==> src/rtl/ins_encoder.sv <==
// Buffered MIPS field-to-word encoder: packs R/I/J fields, queues words in a FIFO, tags each with its program address.
// Optional field-misuse checking is built when INS_ENC_CHECK_EN is defined; otherwise enc_err is tied low.
module ins_encoder #(
  parameter int          DEPTH     = 4,
  parameter logic [31:0] BASE_ADDR = 32'h0000_0000
) (
  input  logic                     clk,
  input  logic                     reset_n,
  input  logic                     restart,
  input  logic                     in_valid,
  output logic                     in_ready,
  input  logic [5:0]               opcode,
  input  logic [4:0]               rs,
  input  logic [4:0]               rt,
  input  logic [4:0]               rd,
  input  logic [4:0]               shamt,
  input  logic [5:0]               funct,
  input  logic [15:0]              imm,
  input  logic [25:0]              address,
  output logic                     out_valid,
  input  logic                     out_ready,
  output logic [31:0]              instruction,
  output logic [31:0]              p_count,
  output logic [$clog2(DEPTH):0]   level,
  output logic                     enc_err
);

  localparam int AW = $clog2(DEPTH);
  localparam logic [AW:0]   FULL_LVL = DEPTH[AW:0];
  localparam logic [AW:0]   LVL_ONE  = {{AW{1'b0}}, 1'b1};
  localparam logic [AW-1:0] PTR_ONE  = {{(AW-1){1'b0}}, 1'b1};

  function automatic logic [31:0] encode(
    input logic [5:0] op, input logic [4:0] f_rs, input logic [4:0] f_rt,
    input logic [4:0] f_rd, input logic [4:0] f_sh, input logic [5:0] f_fn,
    input logic [15:0] f_imm, input logic [25:0] f_addr);
    logic [31:0] w;
    case (op)
      6'h00:        w = {op, f_rs, f_rt, f_rd, f_sh, f_fn};
      6'h02, 6'h03: w = {op, f_addr};
      default:      w = {op, f_rs, f_rt, f_imm};
    endcase
    return w;
  endfunction

  logic [31:0]   mem_r [DEPTH];
  logic [AW-1:0] wr_ptr_r;
  logic [AW-1:0] rd_ptr_r;
  logic [AW:0]   level_r;
  logic [31:0]   p_count_r;
  logic          push_s;
  logic          pop_s;
  logic [31:0]   enc_word_s;

  assign enc_word_s  = encode(opcode, rs, rt, rd, shamt, funct, imm, address);
  assign in_ready    = (level_r != FULL_LVL) && !restart;
  assign out_valid   = (level_r != {(AW+1){1'b0}});
  assign instruction = out_valid ? mem_r[rd_ptr_r] : 32'h0000_0000;
  assign push_s      = in_valid && in_ready;
  // restart already blocks push via in_ready; pop must be blocked explicitly
  assign pop_s       = out_valid && out_ready && !restart;
  assign p_count     = p_count_r;
  assign level       = level_r;

  // FIFO storage; contents are don't-care after reset so no reset is applied
  always_ff @(posedge clk) begin
    if (push_s) begin
      mem_r[wr_ptr_r] <= enc_word_s;
    end
  end

  // Pointers, occupancy and program address
  always_ff @(posedge clk or negedge reset_n) begin
    if (!reset_n) begin
      wr_ptr_r  <= {AW{1'b0}};
      rd_ptr_r  <= {AW{1'b0}};
      level_r   <= {(AW+1){1'b0}};
      p_count_r <= BASE_ADDR;
    end else if (restart) begin
      wr_ptr_r  <= {AW{1'b0}};
      rd_ptr_r  <= {AW{1'b0}};
      level_r   <= {(AW+1){1'b0}};
      p_count_r <= BASE_ADDR;
    end else begin
      if (push_s) begin
        wr_ptr_r <= wr_ptr_r + PTR_ONE;
      end
      if (pop_s) begin
        rd_ptr_r  <= rd_ptr_r + PTR_ONE;
        p_count_r <= p_count_r + 32'd4;
      end
      case ({push_s, pop_s})
        2'b10:   level_r <= level_r + LVL_ONE;
        2'b01:   level_r <= level_r - LVL_ONE;
        default: level_r <= level_r;
      endcase
    end
  end

`ifdef INS_ENC_CHECK_EN
  function automatic logic misuse(
    input logic [5:0] op, input logic [4:0] f_rs, input logic [4:0] f_rt,
    input logic [4:0] f_rd, input logic [4:0] f_sh, input logic [5:0] f_fn,
    input logic [15:0] f_imm, input logic [25:0] f_addr);
    logic bad;
    case (op)
      6'h00:        bad = (f_imm != 16'h0) || (f_addr != 26'h0);
      6'h02, 6'h03: bad = (f_rs != 5'h0) || (f_rt != 5'h0) || (f_rd != 5'h0) ||
                          (f_sh != 5'h0) || (f_fn != 6'h0) || (f_imm != 16'h0);
      default:      bad = (f_rd != 5'h0) || (f_sh != 5'h0) || (f_fn != 6'h0) ||
                          (f_addr != 26'h0);
    endcase
    return bad;
  endfunction

  logic enc_err_r;

  // Sticky misuse flag, cleared only by reset or restart
  always_ff @(posedge clk or negedge reset_n) begin
    if (!reset_n) begin
      enc_err_r <= 1'b0;
    end else if (restart) begin
      enc_err_r <= 1'b0;
    end else if (push_s && misuse(opcode, rs, rt, rd, shamt, funct, imm, address)) begin
      enc_err_r <= 1'b1;
    end else begin
      enc_err_r <= enc_err_r;
    end
  end

  assign enc_err = enc_err_r;
`else
  assign enc_err = 1'b0;
`endif

endmodule

==> config.mk <==
export PLATFORM = ihp-sg13g2
export DESIGN_NAME = ins_encoder
export DESIGN_NICKNAME = d
export VERILOG_FILES = /design/src/rtl/ins_encoder.sv
export SDC_FILE = /design/constraint.sdc
export NUM_CORES = 1
export LEC_CHECK = 0
export ABC_AREA = 1
export BUFFER_PORTS_ARGS = -buffer_cell sg13g2_buf_2
export CORE_UTILIZATION = 49
export CTS_CLUSTER_SIZE = 5
export DETAILED_ROUTE_END_ITERATION = 16
export PLACE_DENSITY = 0.78
export SETUP_SLACK_MARGIN = 0.05
export SLEW_MARGIN = 10
export SYNTH_ARGS = -nofsm -noshare
export SYNTH_HDL_FRONTEND = slang
export SYNTH_SLANG_ARGS = --single-unit
==> constraint.sdc <==
create_clock -name clk -period 2.5 [get_ports clk]
set_input_delay 0.5 -clock clk [delete_from_list [all_inputs] [get_ports clk]]
set_output_delay 0.5 -clock clk [all_outputs]
set_load 0.01 [all_outputs]
==> results of run 1 <==
==> metrics by stage <==
stage / hold WS (ns) / cells
2_1_floorplan: 0.279 / 1029
3_3_place_gp: 0.288 / 1198
3_5_place_dp: 0.294 / 1198
4_1_cts: 0.255 / 1252
5_1_grt: 0.250 / 1252
6_report: 0.279 / 1252
==> area by class of cell <==
type,instances,area [µm²]
Clock buffer,49,1500
Timing Repair Buffer,230,1930
Fill cell,1463,10700
Clock inverter,5,27.2
Inverter,126,686
Multi-Input combinational cell,546,5490
Tie cell,131,951
Sequential cell,165,8080
==> placed cells by master (no fill, tap or decap), types with 3 or more instances in the layout <==
cell	netlist	routed
nand3_1	13	13
o21ai_1	156	156
nor4_1	3	3
tielo	1	3
nand2_2	3	3
nand4_1	3	3
a21oi_1	115	115
buf_1	60	84
buf_8	0	33
dfrbpq_1	165	165
nor2_1	36	36
inv_1	126	131
tiehi	1	128
nor3_2	6	6
buf_2	1	146
a22oi_1	16	16
mux2_1	72	72
buf_16	0	16
nor3_1	24	24
nand2_1	89	89
==> routing by layer <==
layer / global-route usage / share of wire / vias to the layer above
Metal1: - / - / 3711
Metal4: 0.00113 / 0.021 / 0
Metal5: 0 / 0 / -
Metal2: 0.233 / 0.55 / 3055
Metal3: 0.139 / 0.43 / 99
==> report_power, final <==
group          internal (mW)  total (mW)  switching (mW)
registers               4.62        4.83           0.204
clock network           1.90        2.76           0.858
logic                  0.729        1.73            1.00
==> how the worst max path moves through the flow <==
stage,from,end,slack [ns],cells past startpoint
after detailed placement,out_ready,p_count[26],0.37,11
after global placement,out_ready,p_count[25],0.47,12
after global routing,rd_ptr_r[0],instruction[18],0.11,8
after floorplan,out_ready,p_count[25],0.67,11
after CTS,rd_ptr_r[0],instruction[14],0.27,8
final,rd_ptr_r[0],instruction[14],0.27,8
==> worst reg2reg max path, delay by kind of cell, from the launching register on <==
| family | cells | stage delay (ns) |
|---|---|---|
| and+or+nand+nor | 11 | 1.52 |
| AOI/OAI and AO/OA | 1 | 0.09 |
| DFF | 1 | 0.24 |
==> registers in the layout (all words and copies together) (netlist names) <==
name and count:
mem_r 128, rd_ptr_r 2, level 3, p_count 30, wr_ptr_r 2
==> logic make-up after synthesis <==
group	after synthesis	share of synthesized area
AND/OR/NAND/NOR	185	0.103
buffers and inverters	187	0.0768
multiplexers	72	0.0888
other	2	0.000986
XOR/XNOR	1	0.000986
AO/OA/AOI/OAI	288	0.180
flip-flops	165	0.549
==> impl_metrics.json, run 1 <==
{
  "cpMaxStageDelayCell": "dfrbpq_1",
  "r2r_cells": 12,
  "route.metal3.wl_mm": 12.6,
  "dr.first_iter.drc_count": 310,
  "vdd_ir_drop_max_mv": 8.33,
  "clock_latency_ns": 0.37,
  "worst_slack_ns": 0.273,
  "clock_sinks": 165,
  "cp_max_fo": 8,
  "clock-root-buffer": "buf_8",
  "rrSetupSlack_ns": 0.53,
  "ctsResizeCount": 0,
  "total_power_mw": 9.32,
  "cts_buffers": 49,
  "drt-metal2-wl_mm": 16.2,
  "rsz0062_at_grt": "false",
  "max_freq_ghz": 0.449,
  "die-area_um2": 43400,
  "synth_top_area_frac": 0.549,
  "layout-drive-gt1-share": 0.165,
  "track_usage": 0.0910,
  "dpl.hpwl_mm": 22.6,
  "syn-instance-count": 900,
  "crit_path_frequent_cell": "buf_1",
  "clockBufferDepth": 3,
  "ys_seq_area_frac": 0.549,
  "hold_class": "input port to flip-flop",
  "initial_utilization": 0.501,
  "dr_wl_metal4_um": 614,
  "clk_pin_slew_worst_paths_ns": 0.03,
  "firstDrtPassIters": 4,
  "syn2layout_area_growth_pct": 26.9,
  "row_count": 45,
  "p_leak_nw": 790,
  "slew_headroom": 0.815,
  "placedInstanceArea_um2": 17100,
  "yosys.area.top_type": "dfrbpq_1",
  "h-tree-depth": 5,
  "slowest_delay_ns": 0.27,
  "cp-start-kind": "flip-flop",
  "routed_wirelength_mm": 29.4,
  "fin_area_um2": 18700,
  "period_needed_ns": 2.23,
  "grt-ovfl-total": 0,
  "required_ns": 2.00,
  "avgSynthCellArea_um2": 16.4,
  "grt_pass1_wl_mm": 46.2,
  "antenna_left": 0,
  "end_kind": "primary output",
  "r2r_end": "p_count[26]",
  "tightest_slew_ns": 0.465,
  "postCtsHoldBufs": 0,
  "whs_path_depth": 2,
  "antenna_found_initial": 0,
  "die_h_um": 208,
  "yosys_register_bits": 165,
  "yosysMostFrequentCell": "dfrbpq_1",
  "fin_nets": 1328,
  "violations": "max-fanout violations",
  "routedWlPerCell_um": 23.5,
  "ys_warn_count": 1,
  "chipWidth_um": 208,
  "cp_data_arrival_time_ns": 1.73,
  "status": "finished with violations",
  "core-area_um2": 29400,
  "setup-tns-final_ns": 0,
  "finalHoldViolCount": 0,
  "cp_top_family": "buffers and inverters",
  "post-cts-setup-buffers": 0,
  "drv_fanout": 1,
  "cts_tree": "built",
  "path_cells": "buf_1 -> buf_1 -> buf_1 -> buf_1 -> a21oi_1 -> o21ai_1 -> a21oi_1 -> buf_2",
  "power_density_nw_per_um2": 499,
  "skew_ns": 0.00510,
  "netlist_area_um2": 14700,
  "num_vias": 6865,
  "pin_count": 149,
  "vias_per_cell": 5.48,
  "synth_flop_cell": "dfrbpq_1",
  "io_buffer_count": 145,
  "yosysUniqueCellTypes": 25,
  "period_share": 0.891,
  "diodes": 0,
  "synth_common_cells": "165 x dfrbpq_1, 156 x o21ai_1, 126 x inv_1",
  "drc": 0,
  "slew_viol_final": 0,
  "grt_pass1_vias": 7111,
  "whs_endpoint": "p_count[6]",
  "final_core_util": 0.635,
  "grt_max_degree": 17,
  "hold_path.startpoint": "restart",
  "critical_path_class": "flip-flop to primary output",
  "gp_congestion": 0.528,
  "maxCapViolCount": 0,
  "synth.area.top_cells": "dfrbpq_1 55%, o21ai_1 9.6%, mux2_1 8.9%",
  "finalSetupViolCount": 0,
  "critPathBufInv": 5,
  "timing.rr.start": "level[0]",
  "n_tap_cell": 0,
  "place_ws_ns": 0.368
}
No activity file was read; power rests on OpenSTA's default activity.
==> run 2, diff against run 1 <==
--- a/config.mk
+++ b/config.mk
@@ -5,8 +5,8 @@
 export SDC_FILE = /design/constraint.sdc
 export NUM_CORES = 1
 export LEC_CHECK = 0
-export ABC_AREA = 1
-export BUFFER_PORTS_ARGS = -buffer_cell sg13g2_buf_2
+export ABC_AREA = 0
+export BUFFER_PORTS_ARGS = -buffer_cell sg13g2_buf_1
 export CORE_UTILIZATION = 49
 export CTS_CLUSTER_SIZE = 5
 export DETAILED_ROUTE_END_ITERATION = 16
==> run 2 against run 1 <==
  * The flow still finishes with violations (max-fanout violations)
  * Register-to-register slack better by 0.20 ns
  * Non-clock buffer count is 5 lower
  * Clock skew is 0.0019 ns lower
  * Fmax is 9.0% higher
  * Global-route usage is 0.44 points lower
  * Via count is 11% lower
  * Sequential cell count stayed put
  * Sequential power is 10% lower
  * Die area is 0.63% lower
  * Clock power hardly changed
  * Design area is 3.1% lower
  * Worst hold slack better by 0.0022 ns
  * Critical endpoint is now instruction[22]
  * Highest routed layer unchanged
==> impl_metrics.json, run 2 <==
{
  "switching_power_mw": 1.36,
  "vdd_ir_drop_max_mv": 4.46,
  "setup-tns-final_ns": 0,
  "maxCapViolCount": 0,
  "hold_path.startpoint": "mem_r[2][4]",
  "skew_ns": 0.00322,
  "drv_fanout": 1,
  "routed_wirelength_mm": 27.7,
  "vias_per_cell": 5.64,
  "yosys_register_bits": 165,
  "layout-drive-gt1-share": 0.0543,
  "grt-ovfl-total": 0,
  "finalSetupViolCount": 0,
  "grt_max_degree": 17,
  "gp_congestion": 0.578,
  "period_share": 0.818,
  "ctsResizeCount": 0,
  "drc": 0,
  "clockBufferDepth": 3,
  "whs_endpoint": "mem_r[2][4]",
  "slowest_delay_ns": 0.37,
  "ys_warn_count": 1,
  "r2r_cells": 8,
  "clock-root-buffer": "buf_8",
  "num_vias": 6128,
  "io_buffer_count": 145,
  "r2r_end": "mem_r[1][4]",
  "synth.area.top_cells": "dfrbpq_1 55%, mux4_1 8.3%, o21ai_1 5.1%",
  "seqPwrFrac": 0.556,
  "synth_flop_cell": "dfrbpq_1",
  "netlist_area_um2": 14600,
  "grt_pass1_wl_mm": 43.4,
  "top_register": "mem_r",
  "final_core_util": 0.617,
  "placedInstanceArea_um2": 16600,
  "cp_max_fo": 7,
  "final_common_cell": "buf_1",
  "syn-instance-count": 745,
  "clk_pin_slew_worst_paths_ns": 0.03,
  "pwr-share-comb": 0.091,
  "rrSetupSlack_ns": 0.73,
  "finalHoldViolCount": 0,
  "status": "finished with violations",
  "yosys.area.top_type": "dfrbpq_1",
  "fin_area_um2": 18100,
  "cts_buffers": 49,
  "p_leak_nw": 807,
  "cts_tree": "built",
  "dr.first_iter.drc_count": 323,
  "h-tree-depth": 5,
  "cp-start-kind": "flip-flop",
  "die-area_um2": 43100,
  "cp_data_arrival_time_ns": 1.54,
  "layout_common_cells": "219 x buf_1, 165 x dfrbpq_1, 128 x tiehi, 92 x nand2_1, 82 x o21ai_1",
  "dpl.hpwl_mm": 21.5,
  "clock_sinks": 165,
  "largest_reg_flops": 128,
  "tightest_slew_ns": 0.466,
  "clock_latency_ns": 0.37,
  "critPathBufInv": 2,
  "required_ns": 2.00,
  "cpMaxStageDelayCell": "buf_1",
  "die_h_um": 208,
  "violations": "max-fanout violations",
  "routedWlPerCell_um": 25.5,
  "chipWidth_um": 208,
  "syn2layout_area_growth_pct": 23.9,
  "p_int_mw": 6.45,
  "path_cells": "buf_1 -> mux4_1 -> and2_1 -> buf_1",
  "regArea_um2": 8080,
  "avgSynthCellArea_um2": 19.6,
  "critical_path_class": "flip-flop to primary output",
  "yosysUniqueCellTypes": 32,
  "synth_common_cells": "165 x dfrbpq_1, 92 x nand2_1, 82 x o21ai_1",
  "power_density_nw_per_um2": 431,
  "multi_input_area_um2": 5840,
  "antenna_left": 0,
  "cp_top_family": "buffers and inverters",
  "max_freq_ghz": 0.489,
  "timing.rr.start": "level[0]",
  "row_count": 45,
  "slew_headroom": 0.814,
  "yosysMostFrequentCell": "dfrbpq_1",
  "ys_seq_area_frac": 0.553,
  "antenna_found_initial": 0,
  "p_sw_frac": 0.174,
  "post-cts-setup-buffers": 0,
  "hold_class": "flip-flop to flip-flop",
  "slew_viol_final": 0,
  "firstDrtPassIters": 4,
  "initial_utilization": 0.498,
  "end_kind": "primary output",
  "fin_nets": 1163,
  "whs_path_depth": 2,
  "track_usage": 0.0866,
  "synth_top_area_frac": 0.553,
  "grt_pass1_vias": 6533,
  "core-area_um2": 29300,
  "pin_count": 149,
  "rsz0062_at_grt": "false",
  "diodes": 0,
  "postCtsHoldBufs": 0,
  "fill_cells": 1489,
  "crit_path_frequent_cell": "buf_1",
  "p_clk_frac": 0.352,
  "n_tap_cell": 0,
  "period_needed_ns": 2.04
}
[run 2: cell count changes after synthesis, moves of 24 or more]
| cell | change |
|---|---|
| and2_1 | +63 |
| nor2_1 | +29 |
| a21oi_1 | -74 |
| mux4_1 | +32 |
| buf_1 | -24 |
| o21ai_1 | -74 |
| inv_1 | -118 |
| mux2_1 | -48 |
[run 2: routing by layer]
metal / global-route usage / routed length, µm / share of wire / up-vias
Metal5: 0 / 0 / 0 / -
Metal4: 0 / 203 / 0.0073 / 0
Metal3: 0.136 / 12000 / 0.43 / 66
Metal2: 0.219 / 15500 / 0.56 / 2762
Metal1: - / - / - / 3300
[run 2: cells by family (layout without fill, tap and decap cells)]
| group | count (synthesis) | after routing | share of synthesized area |
|---|---|---|---|
| simple gates | 273 | 273 | 0.159 |
| flops | 165 | 165 | 0.553 |
| compound gates | 142 | 142 | 0.0951 |
| buf+inv | 74 | 287 | 0.0458 |
| mux | 56 | 56 | 0.113 |
| xor+xnor | 33 | 33 | 0.0328 |
| other cells | 2 | 131 | 0.000994 |
[run 2: worst reg2reg max path: cells and delay by family, from the launching register on]
family | cells | stage delay [ns]
buffers and inverters | 3 | 0.66
DFF | 1 | 0.21
AOI/OAI and AO/OA | 2 | 0.20
and+or+nand+nor | 3 | 0.58
[run 2: metrics by stage]
| step | setup WS (ns) | power, mW | hold slack (ns) | instances |
|---|---|---|---|---|
| after floorplan | 1.03 | 4.83 | 0.262 | 874 |
| after global placement | 0.553 | 5.04 | 0.271 | 1033 |
| after detailed placement | 0.473 | 5.08 | 0.277 | 1033 |
| after CTS | 0.428 | 7.84 | 0.284 | 1087 |
| after global routing | 0.302 | 8.08 | 0.291 | 1087 |
| final | 0.456 | 7.81 | 0.282 | 1087 |
[run 2: layout make-up]
class | instances | area share
Clock inverter | 5 | 0.00150
Timing Repair Buffer | 225 | 0.0911
Clock buffer | 49 | 0.0831
Tie cell | 131 | 0.0525
Multi-Input combinational cell | 504 | 0.323
Sequential cell | 165 | 0.447
Inverter | 8 | 0.00241
[run 2: worst max-delay path by stage]
stage           startpoint               to  cells after the start
2_1_floorplan  rd_ptr_r[0]  instruction[10]                      4
3_3_place_gp     opcode[4]      mem_r[1][7]                      7
3_5_place_dp     opcode[5]      mem_r[2][7]                      7
4_1_cts           level[2]   instruction[6]                      6
5_1_grt           level[2]   instruction[6]                      6
6_report       rd_ptr_r[0]  instruction[22]                      4
[run 2: power by group through the flow]
| stage | clock network, mW | logic, mW | registers [mW] |
|---|---|---|---|
| 5_1_grt | 2.91 | 0.798 | 4.37 |
| 6_report | 2.75 | 0.713 | 4.34 |
| 4_1_cts | 2.78 | 0.714 | 4.34 |
| 3_5_place_dp | 0 | 0.707 | 4.37 |
| 3_3_place_gp | 0 | 0.684 | 4.36 |
| 2_1_floorplan | 0 | 0.519 | 4.31 |
==> run 3, diff against run 2 <==
==> constraint.sdc (replaced) <==
create_clock -name clk -period 1.95 [get_ports clk]
set_input_delay 0.39 -clock clk [delete_from_list [all_inputs] [get_ports clk]]
set_output_delay 0.39 -clock clk [all_outputs]
set_load 0.01 [all_outputs]
==> run 3 against run 2 <==
  * The flow still finishes with violations (max-fanout violations)
  * Cell count up 0.74%
  * Die area stayed put
  * Wire length decreased by 0.47%
  * Core utilization is 0.31 points higher
  * Sequential share of layout area down 0.21 points
  * Combinational power up 27%
  * Power increased by 28%
  * Worst hold slack worse by 0.0059 ns
  * Global-route usage fell by 0.11 points
  * Design area is 0.50% higher
  * Critical path type unchanged
  * Critical endpoint is now instruction[2]
  * Largest cell class unchanged
==> impl_metrics.json, run 3 (same netlist as run 2, synthesis figures left out) <==
{
  "status": "finished with violations",
  "violations": "max-fanout violations",
  "rsz0062_at_grt": "false",
  "end_kind": "primary output",
  "hold_path.startpoint": "opcode[3]",
  "largest_reg_flops": 128,
  "postCtsHoldBufs": 0,
  "place_ws_ns": 0.212,
  "num_vias": 6203,
  "routedWlPerCell_um": 25.1,
  "drt-metal2-wl_mm": 14.2,
  "die-area_um2": 43100,
  "fill_cells": 1440,
  "whs_endpoint": "mem_r[0][29]",
  "route.metal3.wl_mm": 12.2,
  "tightest_slew_ns": 0.355,
  "skew_ns": 0.00377,
  "grt_pass1_wl_mm": 42.5,
  "period_share": 0.910,
  "diodes": 0,
  "chipWidth_um": 208,
  "clock_sinks": 165,
  "core-area_um2": 29300,
  "cts_tree": "built",
  "critical_path_class": "flip-flop to primary output",
  "drv_fanout": 1,
  "h-tree-depth": 5,
  "hold_class": "input port to flip-flop",
  "top_register": "mem_r",
  "ctsResizeCount": 4,
  "vias_per_cell": 5.66,
  "slew_viol_final": 0,
  "required_ns": 1.56,
  "gp_congestion": 0.573,
  "layout-drive-gt1-share": 0.0676,
  "max_freq_ghz": 0.563,
  "vdd_ir_drop_max_mv": 12.5,
  "worst_slack_ns": 0.175,
  "antenna_left": 0,
  "slew_headroom": 0.859,
  "post-cts-setup-buffers": 0,
  "grt_pass1_vias": 6523,
  "syn2layout_area_growth_pct": 24.5,
  "grt_max_degree": 17,
  "layout_common_cells": "214 x buf_1, 164 x dfrbpq_1, 128 x tiehi, 92 x nand2_1, 82 x o21ai_1",
  "power_density_nw_per_um2": 550,
  "regArea_um2": 8080,
  "die_h_um": 208,
  "dpl.hpwl_mm": 21.3,
  "antenna_found_initial": 0,
  "p_leak_nw": 811,
  "fin_nets": 1171,
  "clk_pin_slew_worst_paths_ns": 0.02,
  "timing.rr.start": "level[2]",
  "setup-tns-final_ns": 0,
  "finalSetupViolCount": 0,
  "r2r_end": "mem_r[0][13]",
  "rrSetupSlack_ns": 0.42,
  "clockBufferDepth": 3,
  "io_buffer_count": 145,
  "drc": 0,
  "cp_max_fo": 8,
  "grt-ovfl-total": 0,
  "pin_count": 149,
  "whs_path_depth": 2,
  "r2r_cells": 8,
  "clock-root-buffer": "buf_8",
  "dr.first_iter.drc_count": 297,
  "initial_utilization": 0.498,
  "cts_buffers": 49,
  "routed_wirelength_mm": 27.5,
  "multi_input_area_um2": 5840,
  "dr_wl_metal4_mm": 1.21,
  "n_tap_cell": 0,
  "total_power_mw": 10.0,
  "track_usage": 0.0855,
  "row_count": 45,
  "cp-start-kind": "flip-flop",
  "finalHoldViolCount": 0,
  "period_needed_ns": 1.77,
  "firstDrtPassIters": 4,
  "cp_data_arrival_time_ns": 1.38,
  "maxCapViolCount": 0,
  "clock_latency_ns": 0.37,
  "final_common_cell": "buf_1"
}
-- run 3: cell count changes in the layout (fill, tap and decap cells not counted) --
cell      previous run  this run
buf_1              219       214
or3_1                1         0
or3_2                0         1
buf_4                1         2
dfrbpq_2             0         1
buf_2                5        17
dfrbpq_1           165       164
-- run 3: power breakdown --
part	internal [mW]	switching [mW]	total, mW
Sequential	5.37	0.208	5.57
Combinational	0.469	0.438	0.907
Clock	2.44	1.08	3.52
Total	8.27	1.73	10.0
-- run 3: final cells by class --
| type | count | share of cell area |
|---|---|---|
| inverters | 8 | 0.00239 |
| clock buffers | 49 | 0.0827 |
| tie cells | 131 | 0.0523 |
| multi-input cells | 504 | 0.321 |
| flip-flops and latches | 165 | 0.444 |
| clock inverters | 5 | 0.00150 |
| repair buffers | 233 | 0.0955 |
-- run 3: worst max-delay path by stage --
stage                            from         endpoint  slack [ns]  cells after the start
after floorplan           rd_ptr_r[0]  instruction[10]        0.59                      4
after global placement      opcode[5]     mem_r[3][15]        0.26                      8
after detailed placement    opcode[5]     mem_r[1][15]        0.21                      7
after CTS                 rd_ptr_r[0]  instruction[23]        0.06                      4
after global routing         level[2]   instruction[6]        0.06                      6
final                        level[2]   instruction[2]        0.18                      6
-- run 3: worst max-delay path, cell delays in order, from the launching register on --
cell and delay, ns:
dfrbpq_1 0.17, buf_1 0.13, or3_2 0.26, buf_2 0.16, buf_2 0.13, and2_1 0.08, buf_1 0.09
-- run 3: routing by layer --
layer | global-route usage | vias up | share of wire
Metal1 | - | 3325 | -
Metal2 | 0.209 | 2767 | 0.51
Metal3 | 0.140 | 111 | 0.44
Metal4 | 0.000206 | 0 | 0.044
Metal5 | 0 | - | 0
-- run 3: through the flow --
step           hold slack (ns)  std cells   util  cell area, µm²
6_report                 0.276       1095  0.621           18200
2_1_floorplan            0.262        874      -           15500
3_5_place_dp             0.276       1041  0.568           16600
4_1_cts                  0.253       1095  0.620           18200
5_1_grt                  0.253       1095  0.621           18200
3_3_place_gp             0.271       1041  0.568           16600
